[src/rtl/bus_arbiter_pkg.sv]
// Shared types and helpers for the snoop-bus arbiter.
package bus_arbiter_pkg;

  localparam int MAX_CORES = 8;

  typedef enum logic [1:0] {
    BUS_RD   = 2'b00,
    BUS_UPGR = 2'b01,
    BUS_RDX  = 2'b10,
    BUS_NON  = 2'b11
  } bus_op_t;

  typedef enum logic [1:0] {
    IDLE    = 2'b00,
    GRANT   = 2'b01,
    RELEASE = 2'b10
  } arb_state_t;

  function automatic logic [MAX_CORES-1:0] idx_to_onehot(input logic [2:0] idx);
    logic [MAX_CORES-1:0] oh;
    oh      = '0;
    oh[idx] = 1'b1;
    return oh;
  endfunction

endpackage

[src/rtl/bus_arbiter_rr_pick.sv]
// Combinational round-robin picker: first requester after last_owner_i, wrapping.
module rr_pick #(
  parameter int NUM_CORES = 2
) (
  input  logic [NUM_CORES-1:0]         req_i,
  input  logic [$clog2(NUM_CORES)-1:0] last_owner_i,
  output logic [$clog2(NUM_CORES)-1:0] winner_o,
  output logic                         valid_o
);

  localparam int IDW = $clog2(NUM_CORES);

  // Scan from last_owner+1 so the previous owner is considered last.
  always_comb begin
    logic [IDW-1:0] idx;
    winner_o = '0;
    valid_o  = 1'b0;
    idx      = '0;
    for (int i = 1; i <= NUM_CORES; i++) begin
      idx = IDW'((int'(last_owner_i) + i) % NUM_CORES);
      if (!valid_o && req_i[idx]) begin
        winner_o = idx;
        valid_o  = 1'b1;
      end else begin
        valid_o = valid_o;
      end
    end
  end

endmodule

[src/rtl/bus_arbiter.sv]
// Snoop-bus arbiter with round-robin ownership and snoop hit/flush combining.
// Optional hold-time preemption is enabled by defining ARB_TIMEOUT_EN.
module bus_arbiter
  import bus_arbiter_pkg::*;
#(
  parameter int NUM_CORES = 2,
  parameter int MAX_HOLD  = 16
) (
  input  logic                              clk,
  input  logic                              reset,
  input  logic [NUM_CORES-1:0]              req_core,
  output logic [NUM_CORES-1:0]              grant,
  input  logic [NUM_CORES-1:0][31:0]        core_data_in,
  input  logic [NUM_CORES-1:0][31:0]        core_address_in,
  input  logic [NUM_CORES-1:0][1:0]         core_operation_in,
  input  logic [NUM_CORES-1:0]              core_hit_in,
  input  logic [NUM_CORES-1:0]              core_flush_in,
  output logic [31:0]                       bus_data_out,
  output logic [31:0]                       bus_address_out,
  output logic [1:0]                        bus_operation_out,
  output logic                              bus_hit_out,
  output logic                              bus_flush_out,
  output logic [$clog2(NUM_CORES)-1:0]      owner_id
);

  localparam int IDW = $clog2(NUM_CORES);

  arb_state_t           state_q;
  logic [NUM_CORES-1:0] grant_q;
  logic [IDW-1:0]       owner_q;
  logic [IDW-1:0]       last_owner_q;
  logic [IDW-1:0]       pick_idx;
  logic                 pick_valid;
  logic                 timeout;
  logic                 release_req;
  logic [NUM_CORES-1:0] snoop_flush;

  rr_pick #(
    .NUM_CORES (NUM_CORES)
  ) u_rr_pick (
    .req_i        (req_core),
    .last_owner_i (last_owner_q),
    .winner_o     (pick_idx),
    .valid_o      (pick_valid)
  );

`ifdef ARB_TIMEOUT_EN
  localparam int HOLD_W = (MAX_HOLD > 1) ? $clog2(MAX_HOLD) : 1;

  logic [HOLD_W-1:0] hold_q;

  assign timeout = (hold_q == HOLD_W'(MAX_HOLD - 1));

  // Count consecutive owned cycles; cleared whenever ownership ends.
  always_ff @(posedge clk or negedge reset) begin
    if (!reset) begin
      hold_q <= '0;
    end else if (state_q == GRANT && !release_req) begin
      hold_q <= hold_q + 1'b1;
    end else begin
      hold_q <= '0;
    end
  end
`else
  localparam int unused_max_hold = MAX_HOLD;

  assign timeout = 1'b0;
`endif

  assign release_req = !req_core[owner_q] || timeout;
  assign snoop_flush = core_flush_in & ~grant_q;

  // Arbitration FSM; grant and owner are registered here.
  always_ff @(posedge clk or negedge reset) begin
    if (!reset) begin
      state_q      <= IDLE;
      grant_q      <= '0;
      owner_q      <= '0;
      last_owner_q <= IDW'(NUM_CORES - 1);
    end else begin
      case (state_q)
        IDLE, RELEASE: begin
          if (pick_valid) begin
            state_q <= GRANT;
            grant_q <= NUM_CORES'(idx_to_onehot(3'(pick_idx)));
            owner_q <= pick_idx;
          end else begin
            state_q <= IDLE;
            grant_q <= '0;
          end
        end
        GRANT: begin
          if (release_req) begin
            state_q      <= RELEASE;
            grant_q      <= '0;
            last_owner_q <= owner_q;
          end else begin
            state_q <= GRANT;
          end
        end
        default: begin
          state_q <= IDLE;
          grant_q <= '0;
        end
      endcase
    end
  end

  // Broadcast mux; a non-owner flush overrides the owner's data, lowest index first.
  always_comb begin
    bus_operation_out = BUS_NON;
    bus_address_out   = 32'h0000_0000;
    bus_data_out      = 32'h0000_0000;
    bus_hit_out       = 1'b0;
    bus_flush_out     = 1'b0;
    if (state_q == GRANT) begin
      bus_operation_out = core_operation_in[owner_q];
      bus_address_out   = core_address_in[owner_q];
      bus_data_out      = core_data_in[owner_q];
      bus_hit_out       = |(core_hit_in & ~grant_q);
      bus_flush_out     = |snoop_flush;
      for (int i = NUM_CORES - 1; i >= 0; i--) begin
        if (snoop_flush[i]) begin
          bus_data_out = core_data_in[i];
        end else begin
          bus_data_out = bus_data_out;
        end
      end
    end else begin
      bus_operation_out = BUS_NON;
    end
  end

  assign grant    = grant_q;
  assign owner_id = owner_q;

endmodule

[config.mk]
export PLATFORM = asap7
export DESIGN_NAME = bus_arbiter
export DESIGN_NICKNAME = d
export VERILOG_FILES = /design/src/rtl/bus_arbiter_pkg.sv /design/src/rtl/bus_arbiter_rr_pick.sv /design/src/rtl/bus_arbiter.sv
export SDC_FILE = /design/constraint.sdc
export NUM_CORES = 1
export LEC_CHECK = 0
export ABC_AREA = 1
export BUFFER_PORTS_ARGS = -buffer_cell BUFx2_ASAP7_75t_R
export CAP_MARGIN = 20
export CORE_UTILIZATION = 38
export CORNER = TC
export DETAILED_ROUTE_END_ITERATION = 8
export GPL_TIMING_DRIVEN = 0
export PLACE_DENSITY = 0.8
export SYNTH_ARGS = -nofsm -noshare
export SYNTH_HDL_FRONTEND = slang
export SYNTH_HIERARCHICAL = 1
export SYNTH_MINIMUM_KEEP_SIZE = 0
export SYNTH_SLANG_ARGS = --single-unit
[constraint.sdc]
# times in ps, capacitances in fF
create_clock -name clk -period 255 [get_ports clk]
set_input_delay 12.75 -clock clk [delete_from_list [all_inputs] [get_ports clk]]
set_output_delay 12.75 -clock clk [all_outputs]
set_load 5 [all_outputs]
==> load_flow_metrics.sql, run 1 <==
INSERT INTO impl_metrics (metric_group, metric, value, unit) VALUES
('run_status', 'outcome', 'complete, but fails checks', ''),
('run_status', 'violations', 'setup timing', ''),
('sta', 'postLayoutSetupSlackWorst', '-4.17', 'ps'),
('synth', 'yosys_most_used_dff', 'DFFASRHQNx1_ASAP7_75t_R', ''),
('global_route', 'grt.total_usage', '10.9', '%'),
('sta', 'setup_viol', '28', ''),
('clocking', 'cts_tree', 'done', ''),
('synth', 'synth.area.top_cells', 'AOI21x1_ASAP7_75t_R 16%, OAI21x1_ASAP7_75t_R 16%, OA211x2_ASAP7_75t_R 15%, OR2x2_ASAP7_75t_R 12%, NOR2x1_ASAP7_75t_R 12%', ''),
('finish', 'antenna_diode_count', '0', ''),
('critical_path', 'path_delay_family', 'buffers and inverters', ''),
('critical_path', 'rr_worst_depth', '6', ''),
('critical_path', 'worst_path_max_delay_cell', 'DFFASRHQNx1_ASAP7_75t_R', ''),
('power_and_ir_drop', 'power.share.switching', '51.3', '%'),
('routing', 'detailedRoute.firstPassIterationCount', '3', ''),
('placement', 'placed_area', '42.0', 'sq um'),
('die', 'start_util', '39.3', '%'),
('critical_path', 'crit_path_end_kind', 'output pin', ''),
('synth', 'yosysTopAreaCellShare', '16.5', '%'),
('routing', 'final_routed_wirelength', '946', 'um'),
('placement', 'dp_hpwl', '788', 'um'),
('clocking', 'cts.sinks', '6', ''),
('critical_path', 'critPathLaunchType', 'flop', ''),
('placement', 'portBuffers', '210', ''),
('critical_path', 'rr_endpoint', 'grant[1]', ''),
('sta', 'final_min_period_over_clock_period', '102', '%'),
('power_and_ir_drop', 'power_leakage', '46.7', 'nW'),
('die', 'die_w', '10.1', 'um'),
('critical_path', 'cp.arrival', '246', 'ps'),
('synth', 'ys.warnings.count', '33', ''),
('routing', 'wire_per_inst', '1.81', 'um'),
('die', 'die_y', '10.1', 'um'),
('routing', 'route.detailed.drc', '0', ''),
('global_route', 'grt_overflow', '0', ''),
('synth', 'synthesis.instances', '231', ''),
('power_and_ir_drop', 'share_comb_of_total_power', '94.9', '%'),
('power_and_ir_drop', 'share_clk_of_total_power', '1.5', '%'),
('critical_path', 'cp.depth', '5', ''),
('sta', 'transition_time_at_the_pin_with_the_least_slew_margin', '58.4', 'ps'),
('routing', 'num_vias', '3150', ''),
('routing', 'antenna_left', '0', ''),
('clocking', 'clock_tree.root_cell', 'BUFx2_ASAP7_75t_R', ''),
('critical_path', 'crit_type', 'flop to output pin', ''),
('sta', 'clock.fmax', '3.86', 'GHz'),
('sta', 'finalClockSkew', '1.69', 'ps'),
('power_and_ir_drop', 'ir_worst_vdd', '6.35', 'mV'),
('flow_run', 'maxCapViolCount', '0', ''),
('critical_path', 'worst-path-max-fanout', '10', ''),
('synth', 'asyncSetResetFlopFracSynth', '100', '%'),
('sta', 'slew-limit-headroom', '81.8', '%'),
('power_and_ir_drop', 'internal-power', '0.732', 'mW'),
('clocking', 'cts-root-to-sink-buffers', '2', ''),
('synth', 'number_of_flip_flops_and_latches_in_the_synthesized_netlist', '6', ''),
('synth', 'synth_most_common_cell', 'AOI21x1_ASAP7_75t_R', ''),
('clocking', 'clk-insertion-delay-late', '36', 'ps'),
('critical_path', 'timing.critical_path.required', '242', 'ps'),
('die', 'core_region_area', '63.0', 'sq um'),
('global_route', 'pin_count_of_the_biggest_net_entering_global_routing', '11', ''),
('clocking', 'clkTransAtPathRegs', '13', 'ps'),
('hold_path', 'worstHoldPathType', 'input pin to async pin', ''),
('critical_path', 'setup.reg_to_reg.worst_slack', '64', 'ps'),
('global_route', 'number_of_global_route_vias_before_repair', '3292', ''),
('finish', 'post_route_cells_drive_above_1_share', '70.8', '%'),
('critical_path', 'crit_path_cell_trace', 'BUFx6f, BUFx3, OR2x2, OA211x2, BUFx6f', ''),
('clocking', 'cts_made_buffers', '3', ''),
('placement', 'gpl.final_weighted_congestion', '0.566', ''),
('global_route', 'global_route_wire_length_before_repair', '1.45', 'mm'),
('power_and_ir_drop', 'netSwitchingPower', '0.771', 'mW'),
('die', 'fp-row-count', '29', ''),
('synth', 'synth_area_per_cell', '0.107', 'sq um'),
('synth', 'synth_commonest_cells', '35 x AOI21x1_ASAP7_75t_R, 34 x OR2x2_ASAP7_75t_R, 33 x NOR2x1_ASAP7_75t_R, 33 x OAI21x1_ASAP7_75t_R, 32 x OA211x2_ASAP7_75t_R', ''),
('clocking', 'htree_levels', '1', '');
-- worst max path at each step --
stage	start	end	slack, ps
finish	owner_id	bus_address_out[21]	-4
global route	grant[0]	bus_data_out[9]	-10
CTS	state_q[0]	bus_address_out[21]	-4
detailed placement	state_q[0]	bus_address_out[21]	6
global placement	state_q[0]	bus_address_out[21]	7
floorplan	state_q[0]	bus_data_out[0]	37
-- worst min-delay path: cells and delay by family --
family                 cells  cell delay (ps)
buffers and inverters      3               54
-- per-stage QoR --
step           setup WS, ps  cells  setup TNS [ps]  hold WS, ps  utilization [%]
6_report              -4.17    524           -43.7         3.42             76.3
5_1_grt               -9.93    524            -320         4.39             76.3
4_1_cts               -4.15    524           -44.9         3.65             73.7
3_5_place_dp           5.82    504               0         11.2             66.7
3_3_place_gp           7.15    504               0         11.0             66.7
2_1_floorplan          36.8    236               0        -13.9                -
-- registers in the layout, summed over array words and instances (netlist names) --
register	flops
grant	2
state_q	2
last_owner_q	1
owner_id	1
-- cell usage in the layout, fill, tap and decap left out --
cell type                count
BUFx3_ASAP7_75t_R           59
AO21x1_ASAP7_75t_R           8
OAI21x1_ASAP7_75t_R         33
INVx3_ASAP7_75t_R            1
AND3x1_ASAP7_75t_R           1
TIEHIx1_ASAP7_75t_R          6
BUFx4f_ASAP7_75t_R           1
NAND2x1_ASAP7_75t_R          6
AND2x2_ASAP7_75t_R           2
NOR2x1_ASAP7_75t_R          33
BUFx12f_ASAP7_75t_R          8
OA211x2_ASAP7_75t_R         32
INVx2_ASAP7_75t_R            3
AOI21x1_ASAP7_75t_R         35
DFFASRHQNx1_ASAP7_75t_R      6
INVx1_ASAP7_75t_R            6
OR2x2_ASAP7_75t_R           34
NAND2x2_ASAP7_75t_R          2
BUFx2_ASAP7_75t_R          151
OA21x2_ASAP7_75t_R           1
BUFx6f_ASAP7_75t_R          36
OAI22x1_ASAP7_75t_R          1
AO22x1_ASAP7_75t_R           1
-- power by group through the flow --
stage | clock network (mW) | logic (mW) | registers, mW
2_1_floorplan | 0 | 0.871 | 0.0553
3_3_place_gp | 0 | 1.14 | 0.0564
3_5_place_dp | 0 | 1.15 | 0.0566
4_1_cts | 0.0219 | 1.35 | 0.0550
5_1_grt | 0.0227 | 1.47 | 0.0555
6_report | 0.0218 | 1.43 | 0.0547
-- kinds of logic (layout without fill, tap and decap cells) --
| kind of cell | count (synthesis) | count (layout) | synth area share (%) |
|---|---|---|---|
| AO/OA/AOI/OAI | 111 | 111 | 51.4 |
| buffers and inverters | 35 | 265 | 11.2 |
| flip-flops | 6 | 6 | 9.18 |
| other | 1 | 6 | 0.176 |
| AND/OR/NAND/NOR | 78 | 78 | 28.0 |
-- cell type report --
type / instances / area [sq um]
Buffer: 25 / 3.76
Sequential cell: 6 / 2.27
Fill cell: 370 / 14.9
Timing Repair Buffer: 227 / 19.7
Inverter: 10 / 0.510
Tap cell: 58 / 1.69
Multi-Input combinational cell: 189 / 19.7
Tie cell: 6 / 0.262
Clock buffer: 3 / 0.219
-- timing repair --
item	in CTS	in global routing
endpoints found under the hold margin	6	0
resized for setup	121	45
hold buffers	2	0
pin swaps	3	5
setup buffers	10	1
endpoints found under the setup margin	66	68
cloned	5	0
-- routing by layer --
layer	wire (um)	track usage, %	vias up
M1	-	-	1267
M2	272	19.8	1497
M3	420	21.5	257
M4	131	4.95	129
M5	121	7.31	0
M6	0	0	0
M7	0	0	-
Note: power is estimated with default switching activity, not from simulation.
==> run 2, diff against run 1 <==
--- a/config.mk
+++ b/config.mk
@@ -15,6 +15,4 @@
 export PLACE_DENSITY = 0.8
 export SYNTH_ARGS = -nofsm -noshare
 export SYNTH_HDL_FRONTEND = slang
-export SYNTH_HIERARCHICAL = 1
-export SYNTH_MINIMUM_KEEP_SIZE = 0
 export SYNTH_SLANG_ARGS = --single-unit
==> run 2 against run 1 <==
Effect of this change: sequential cell count did not move; non-clock buffer count rose by 3; the run still ends with setup timing unresolved; die area rose by 0.14%; sequential share of layout area fell by 0.10 points; register-to-register slack got worse by 14 ps; synthesized cell count fell by 3.0%; global-route usage rose by 0.20 points; cell area rose by 2.2%; combinational power rose by 11%; utilization rose by 1.6 points; critical path depth rose by 2.
==> load_flow_metrics.sql, run 2 <==
INSERT INTO impl_metrics (metric_group, metric, value, unit) VALUES
('sta', 'finalMaxSlewViolations', '0', ''),
('critical_path', 'r2r_start', 'owner_id', ''),
('finish', 'utilization', '77.9', '%'),
('synth', 'synth_commonest_cells', '37 x OAI21x1_ASAP7_75t_R, 34 x OR2x2_ASAP7_75t_R, 33 x AOI21x1_ASAP7_75t_R', ''),
('synth', 'yosys.cell_types.count', '22', ''),
('power_and_ir_drop', 'ir_worst_vdd', '7.04', 'mV'),
('die', 'die_y', '10.1', 'um'),
('power_and_ir_drop', 'totalPowerFinal', '1.67', 'mW'),
('sta', 'transition_time_at_the_pin_with_the_least_slew_margin', '46.0', 'ps'),
('global_route', 'use_m3', '20.6', '%'),
('finish', 'antenna_diode_count', '0', ''),
('critical_path', 'critPathLaunchType', 'flop', ''),
('synth', 'number_of_flip_flops_and_latches_in_the_synthesized_netlist', '6', ''),
('placement', 'portBuffers', '210', ''),
('clocking', 'clkTransAtPathRegs', '13', 'ps'),
('routing', 'detail_route.iter0.violations', '37', ''),
('critical_path', 'crit_path_max_incr_delay', '67', 'ps'),
('sta', 'slew-limit-headroom', '85.6', '%'),
('clocking', 'cts.sinks', '6', ''),
('sta', 'final_min_period_over_clock_period', '102', '%'),
('global_route', 'pin_count_of_the_biggest_net_entering_global_routing', '12', ''),
('sta', 'layout_min_cycle_time', '261', 'ps'),
('critical_path', 'path_delay_family', 'buffers and inverters', ''),
('power_and_ir_drop', 'power_leakage', '48.3', 'nW'),
('routing', 'num_vias', '3155', ''),
('run_status', 'violations', 'setup timing', ''),
('placement', 'gpl.final_weighted_congestion', '0.571', ''),
('die', 'die-area', '102', 'sq um'),
('sta', 'finalClockSkew', '1.98', 'ps'),
('critical_path', 'critical_path_buf_inv_count', '3', ''),
('finish', 'layout.filler_cells', '347', ''),
('sta', 'setup_viol', '49', ''),
('synth', 'yosysTopAreaCellShare', '17.4', '%'),
('flow_run', 'maxCapViolCount', '0', ''),
('clocking', 'htree_levels', '1', ''),
('hold_path', 'worstHoldPathType', 'input pin to async pin', ''),
('synth', 'yosys_most_used_dff', 'DFFASRHQNx1_ASAP7_75t_R', ''),
('global_route', 'gr_layer_usage_m4', '6.89', '%'),
('synth', 'asyncSetResetFlopFracSynth', '100', '%'),
('finish', 'area_growth', '97.7', '%'),
('routing', 'final_routed_wirelength', '964', 'um'),
('critical_path', 'timing.critical_path.required', '242', 'ps'),
('placement', 'dp_hpwl', '791', 'um'),
('global_route', 'grt_overflow', '0', ''),
('die', 'core_region_area', '63.0', 'sq um'),
('critical_path', 'cp.arrival', '248', 'ps'),
('critical_path', 'crit_path_end_kind', 'output pin', ''),
('routing', 'wire_per_inst', '1.85', 'um'),
('finish', 'layout.cells.most_common', 'BUFx2_ASAP7_75t_R', ''),
('global_route', 'number_of_global_route_vias_before_repair', '3219', ''),
('global_route', 'global_route.usage.m2', '20.2', '%'),
('finish', 'layout.cells.most_common_list', '152 x BUFx2_ASAP7_75t_R, 50 x BUFx3_ASAP7_75t_R, 40 x BUFx6f_ASAP7_75t_R', ''),
('finish', 'post_route_cells_drive_above_1_share', '72.1', '%'),
('die', 'die_w', '10.1', 'um'),
('run_status', 'outcome', 'complete, but fails checks', ''),
('clocking', 'clock_tree.root_cell', 'BUFx2_ASAP7_75t_R', ''),
('synth', 'synth-seq-area-share', '9.16', '%'),
('clocking', 'cts_made_buffers', '3', ''),
('synth', 'synthesis.instances', '224', ''),
('sta', 'finalHoldViolations', '0', ''),
('clocking', 'cts_tree', 'done', ''),
('routing', 'antenna_left', '0', ''),
('routing', 'route.detailed.drc', '0', ''),
('sta', 'rsz0062_at_grt', 'yes', ''),
('die', 'ios', '211', ''),
('routing', 'detailedRoute.firstPassIterationCount', '4', ''),
('critical_path', 'crit_path_cell_trace', 'NAND2x2, OAI21x1, BUFx6f, BUFx6f, OAI21x1, NOR2x1, BUFx3', ''),
('critical_path', 'worst-path-max-fanout', '6', ''),
('global_route', 'grt.total_usage', '11.1', '%'),
('critical_path', 'startpoint', 'grant[0]', ''),
('die', 'start_util', '39.4', '%'),
('synth', 'synth_area_per_cell', '0.111', 'sq um'),
('synth', 'synth_most_common_cell', 'OAI21x1_ASAP7_75t_R', ''),
('synth', 'synth_area', '24.8', 'sq um'),
('synth', 'synthDominantAreaCellType', 'OAI21x1_ASAP7_75t_R', ''),
('routing', 'via_per_inst', '6.06', ''),
('die', 'fp-row-count', '29', ''),
('critical_path', 'worst_path_max_delay_cell', 'DFFASRHQNx1_ASAP7_75t_R', ''),
('critical_path', 'crit_type', 'flop to output pin', ''),
('global_route', 'gr-max-usage-layer', 'M3', ''),
('power_and_ir_drop', 'pd_cells', '34100', 'nW/um^2'),
('sta', 'clock.fmax', '3.83', 'GHz'),
('synth', 'ys.warnings.count', '1', ''),
('synth', 'synth.area.top_cells', 'OAI21x1_ASAP7_75t_R 17%, AOI21x1_ASAP7_75t_R 16%, OA211x2_ASAP7_75t_R 15%, OR2x2_ASAP7_75t_R 12%, NOR2x1_ASAP7_75t_R 11%', ''),
('clocking', 'clk-insertion-delay-late', '36', 'ps'),
('clocking', 'cts-root-to-sink-buffers', '2', ''),
('global_route', 'global_route_wire_length_before_repair', '1.47', 'mm'),
('finish', 'final_nets', '605', ''),
('sta', 'postLayoutSetupSlackWorst', '-5.82', 'ps');
run 2: final cells by class:
class                   count  area [sq um]  share of cell area (%)
repair buffers            232          20.4                    41.6
multi-input cells         185          19.5                    39.8
plain buffers              23          4.27                    8.70
flip-flops and latches      6          2.27                    4.63
well taps                  58          1.69                    3.45
inverters                   8         0.423                   0.861
tie cells                   6         0.262                   0.535
clock buffers               3         0.219                   0.446
run 2: cells by family after synthesis:
group | count (synthesis) | share of synthesized area (%)
AO/OA/AOI/OAI | 111 | 51.6
flip-flops | 6 | 9.16
other | 1 | 0.176
buffers and inverters | 32 | 12.0
AND/OR/NAND/NOR | 74 | 27.1
run 2: per-layer routing:
layer | share of wire (%) | wire [um]
M2 | 28 | 266
M3 | 43 | 413
M4 | 16 | 158
M5 | 13 | 125
M6 | 0 | 0
M7 | 0 | 0
run 2: worst min-delay path, cell delays in order:
cell and delay [ps]:
BUFx2_ASAP7_75t_R 13, BUFx2_ASAP7_75t_R 16, BUFx2_ASAP7_75t_R 25
run 2: timing repair:
item                                    CTS  global route
setup buffers                            11             4
endpoints found under the setup margin   66            64
hold endpoints to repair                  6             0
pin swaps                                 6            25
resized for setup                       138            28
hold buffers                              2             0
cloned                                    3             2
run 2: report_power, final:
part	switching [mW]	total [mW]	leakage [nW]	internal, mW
combinational	0.819	1.59	47.1	0.771
clock	0.00997	0.0219	0.205	0.0119
sequential	0.0133	0.0601	1.00	0.0468
total	0.842	1.67	48.3	0.830
run 2: final timing paths:
kind | to | slack [ps] | cells after the start
setup reg to reg | grant[1] | 50 | 5
setup / recovery | bus_data_out[28] | -6 | 7
max in group asynchronous | last_owner_q | 226 | 3
min in group clk | grant[0] | 10 | 4
hold / removal | state_q[1] | 2 | 3
hold reg to reg | last_owner_q | 59 | 1
run 2: stage by stage:
| step | setup slack (ps) | setup TNS, ps | area, sq um | cells | hold slack [ps] |
|---|---|---|---|---|---|
| 3_5_place_dp | 0.606 | 0 | 42.0 | 497 | 10.9 |
| 2_1_floorplan | 32.1 | 0 | 25.0 | 229 | -13.9 |
| 3_3_place_gp | 1.65 | 0 | 42.0 | 497 | 10.5 |
| 4_1_cts | -2.52 | -52.6 | 47.6 | 515 | 1.93 |
| 5_1_grt | -15.1 | -559 | 49.1 | 521 | 1.48 |
| 6_report | -5.82 | -160 | 49.1 | 521 | 2.02 |
==> run 3, diff against run 2 <==
--- a/config.mk
+++ b/config.mk
@@ -10,6 +10,7 @@
 export CAP_MARGIN = 20
 export CORE_UTILIZATION = 38
 export CORNER = TC
+export CTS_BUF_LIST = BUFx8_ASAP7_75t_R
 export DETAILED_ROUTE_END_ITERATION = 8
 export GPL_TIMING_DRIVEN = 0
 export PLACE_DENSITY = 0.8
==> run 3 against run 2 <==
Effect of this change: wire length up 0.62%; the flow still finishes with violations (setup timing); sequential share of layout area is 0.081 points lower; critical path depth shrank 2; largest power group unchanged; non-clock buffer count increased by 4; clock skew fell by 1.1 ps; cell area increased by 1.8%; combinational power is essentially flat; utilization up 1.4 points; via count rose by 1.6%; first-iteration DRC count is 22% lower.
==> load_flow_metrics.sql, run 3 (synthesis gave the netlist of run 2 again) <==
INSERT INTO impl_metrics (metric_group, metric, value, unit) VALUES
('run_status', 'outcome', 'complete, but fails checks', ''),
('run_status', 'violations', 'setup timing', ''),
('global_route', 'global_route_wire_length_before_repair', '1.48', 'mm'),
('global_route', 'global_route.usage.m2', '20.4', '%'),
('critical_path', 'critPathMostFrequentCell', 'BUFx6f_ASAP7_75t_R', ''),
('critical_path', 'startpoint', 'owner_id', ''),
('critical_path', 'crit_path_cell_trace', 'BUFx6f, BUFx3, OR2x2, OA211x2, BUFx6f', ''),
('placement', 'dp_hpwl', '791', 'um'),
('critical_path', 'timing.critical_path.required', '242', 'ps'),
('global_route', 'grt.total_usage', '11.2', '%'),
('routing', 'final_routed_wirelength', '970', 'um'),
('finish', 'post_route_cells_drive_above_1_share', '72.4', '%'),
('finish', 'antenna_diode_count', '0', ''),
('critical_path', 'crit_type', 'flop to output pin', ''),
('die', 'die-area', '102', 'sq um'),
('finish', 'layout.cells.most_common', 'BUFx2_ASAP7_75t_R', ''),
('clocking', 'clk-insertion-delay-late', '41', 'ps'),
('sta', 'layout_min_cycle_time', '265', 'ps'),
('routing', 'detail_route.iter0.violations', '29', ''),
('global_route', 'pin_count_of_the_biggest_net_entering_global_routing', '12', ''),
('sta', 'clock.fmax', '3.77', 'GHz'),
('clocking', 'cts-root-to-sink-buffers', '2', ''),
('critical_path', 'rr_worst_depth', '6', ''),
('clocking', 'htree_levels', '1', ''),
('finish', 'layout.cells.most_common_list', '148 x BUFx2_ASAP7_75t_R, 54 x BUFx3_ASAP7_75t_R, 41 x BUFx6f_ASAP7_75t_R', ''),
('routing', 'via_per_inst', '6.11', ''),
('clocking', 'clkTransAtPathRegs', '9', 'ps'),
('global_route', 'use_m3', '20.4', '%'),
('die', 'die_w', '10.1', 'um'),
('die', 'start_util', '39.4', '%'),
('power_and_ir_drop', 'pd_cells', '34600', 'nW/um^2'),
('critical_path', 'r2r_start', 'owner_id', ''),
('die', 'core_region_area', '63.0', 'sq um'),
('critical_path', 'setup.reg_to_reg.worst_slack', '39', 'ps'),
('critical_path', 'critPathLaunchType', 'flop', ''),
('critical_path', 'crit_path_max_incr_delay', '69', 'ps'),
('critical_path', 'worst_path_max_delay_cell', 'DFFASRHQNx1_ASAP7_75t_R', ''),
('routing', 'num_vias', '3206', ''),
('sta', 'setup_viol', '60', ''),
('critical_path', 'crit_path_end_kind', 'output pin', ''),
('sta', 'finalClockSkew', '0.833', 'ps'),
('hold_path', 'worstHoldPathType', 'input pin to flop', ''),
('sta', 'finalHoldViolations', '0', ''),
('finish', 'layout.filler_cells', '341', ''),
('power_and_ir_drop', 'totalPowerFinal', '1.73', 'mW'),
('power_and_ir_drop', 'share_clk_of_total_power', '2.9', '%'),
('clocking', 'cts_tree', 'done', ''),
('sta', 'postLayoutSetupSlackWorst', '-10.1', 'ps'),
('hold_path', 'hold_path.startpoint', 'req_core[1]', ''),
('global_route', 'grt_overflow', '0', ''),
('finish', 'multi_input_comb_area', '19.5', 'sq um'),
('global_route', 'gr_layer_usage_m4', '6.85', '%'),
('sta', 'finalMaxSlewViolations', '0', ''),
('power_and_ir_drop', 'netSwitchingPower', '0.849', 'mW'),
('power_and_ir_drop', 'seq_power_share', '3.5', '%'),
('die', 'fp-row-count', '29', ''),
('critical_path', 'cp.arrival', '252', 'ps'),
('power_and_ir_drop', 'share_comb_of_total_power', '93.6', '%'),
('clocking', 'cts_made_buffers', '3', ''),
('power_and_ir_drop', 'power_leakage', '49.7', 'nW'),
('finish', 'area_growth', '101', '%'),
('power_and_ir_drop', 'internal-power', '0.879', 'mW'),
('routing', 'detailedRoute.firstPassIterationCount', '3', ''),
('sta', 'slew-limit-headroom', '85.8', '%'),
('sta', 'rsz0062_at_grt', 'yes', ''),
('finish', 'final_nets', '609', ''),
('routing', 'wire_per_inst', '1.85', 'um'),
('sta', 'final_min_period_over_clock_period', '104', '%'),
('hold_path', 'min_delay_path_depth', '4', ''),
('global_route', 'gr-max-usage-layer', 'M2', ''),
('flow_run', 'maxCapViolCount', '0', ''),
('sta', 'transition_time_at_the_pin_with_the_least_slew_margin', '45.5', 'ps'),
('finish', 'layout.area.seq', '2.27', 'sq um'),
('global_route', 'number_of_global_route_vias_before_repair', '3210', ''),
('routing', 'route.detailed.drc', '0', ''),
('clocking', 'clock_tree.root_cell', 'BUFx8_ASAP7_75t_R', ''),
('placement', 'gpl.final_weighted_congestion', '0.571', ''),
('placement', 'portBuffers', '210', ''),
('critical_path', 'worst-path-max-fanout', '8', ''),
('clocking', 'cts.sinks', '6', ''),
('power_and_ir_drop', 'power.share.switching', '49.1', '%'),
('sta', 'fin_hold_ws', '5.62', 'ps'),
('power_and_ir_drop', 'ir_worst_vdd', '7.41', 'mV'),
('routing', 'antenna_left', '0', ''),
('die', 'ios', '211', ''),
('die', 'die_y', '10.1', 'um');
run 3: layout make-up:
type,count,area share [%]
timing repair buffer,236,42.0
multi-input combinational,185,39.1
buffer,23,8.55
sequential,6,4.55
tap,58,3.38
clock buffer,3,1.05
inverter,8,0.846
tie,6,0.525
run 3: power groups by stage:
stage               Sequential (mW)  Combinational, mW  Clock [mW]
finish                       0.0602               1.62      0.0507
global route                 0.0609               1.67      0.0527
CTS                          0.0605               1.53      0.0510
detailed placement           0.0635               1.24           0
global placement             0.0632               1.23           0
floorplan                    0.0614              0.946           0
run 3: what timing repair did:
item                                    in CTS  in global routing
endpoints found under the setup margin      67                 68
hold endpoints to repair                     6                  0
pin swaps                                   10                 25
gates resized for setup                    142                 30
cloned                                       3                  3
setup buffers                               12                  5
hold buffers                                 3                  0
run 3: worst max-delay path: cells and delay by family, from the launching register on:
family                 cells  cell delay, ps
flip-flops                 1              69
AO/OA/AOI/OAI              1              38
AND/OR/NAND/NOR            1              23
buffers and inverters      3              78
run 3: layer usage:
layer	share of wire (%)	wire [um]
M7	0	0
M2	29	278
M3	42	412
M5	13	127
M4	16	152
M6	0	0
run 3: final timing paths:
| path | to |
|---|---|
| hold reg to reg | last_owner_q |
| setup reg to reg | grant[0] |
| min in group asynchronous | state_q[1] |
| setup / recovery | bus_address_out[0] |
| hold / removal | grant[0] |
| max in group asynchronous | last_owner_q |
run 3: stage by stage:
stage          util, %  cell area, sq um  setup TNS [ps]  cells  worst slack, ps
6_report          79.3              50.0            -388    525            -10.1
5_1_grt           79.3              50.0            -729    525            -17.2
4_1_cts           76.4              48.1            -261    517            -6.57
3_5_place_dp      66.7              42.0               0    497            0.606
3_3_place_gp      66.7              42.0               0    497             1.65
2_1_floorplan        -              25.0               0    229             32.1
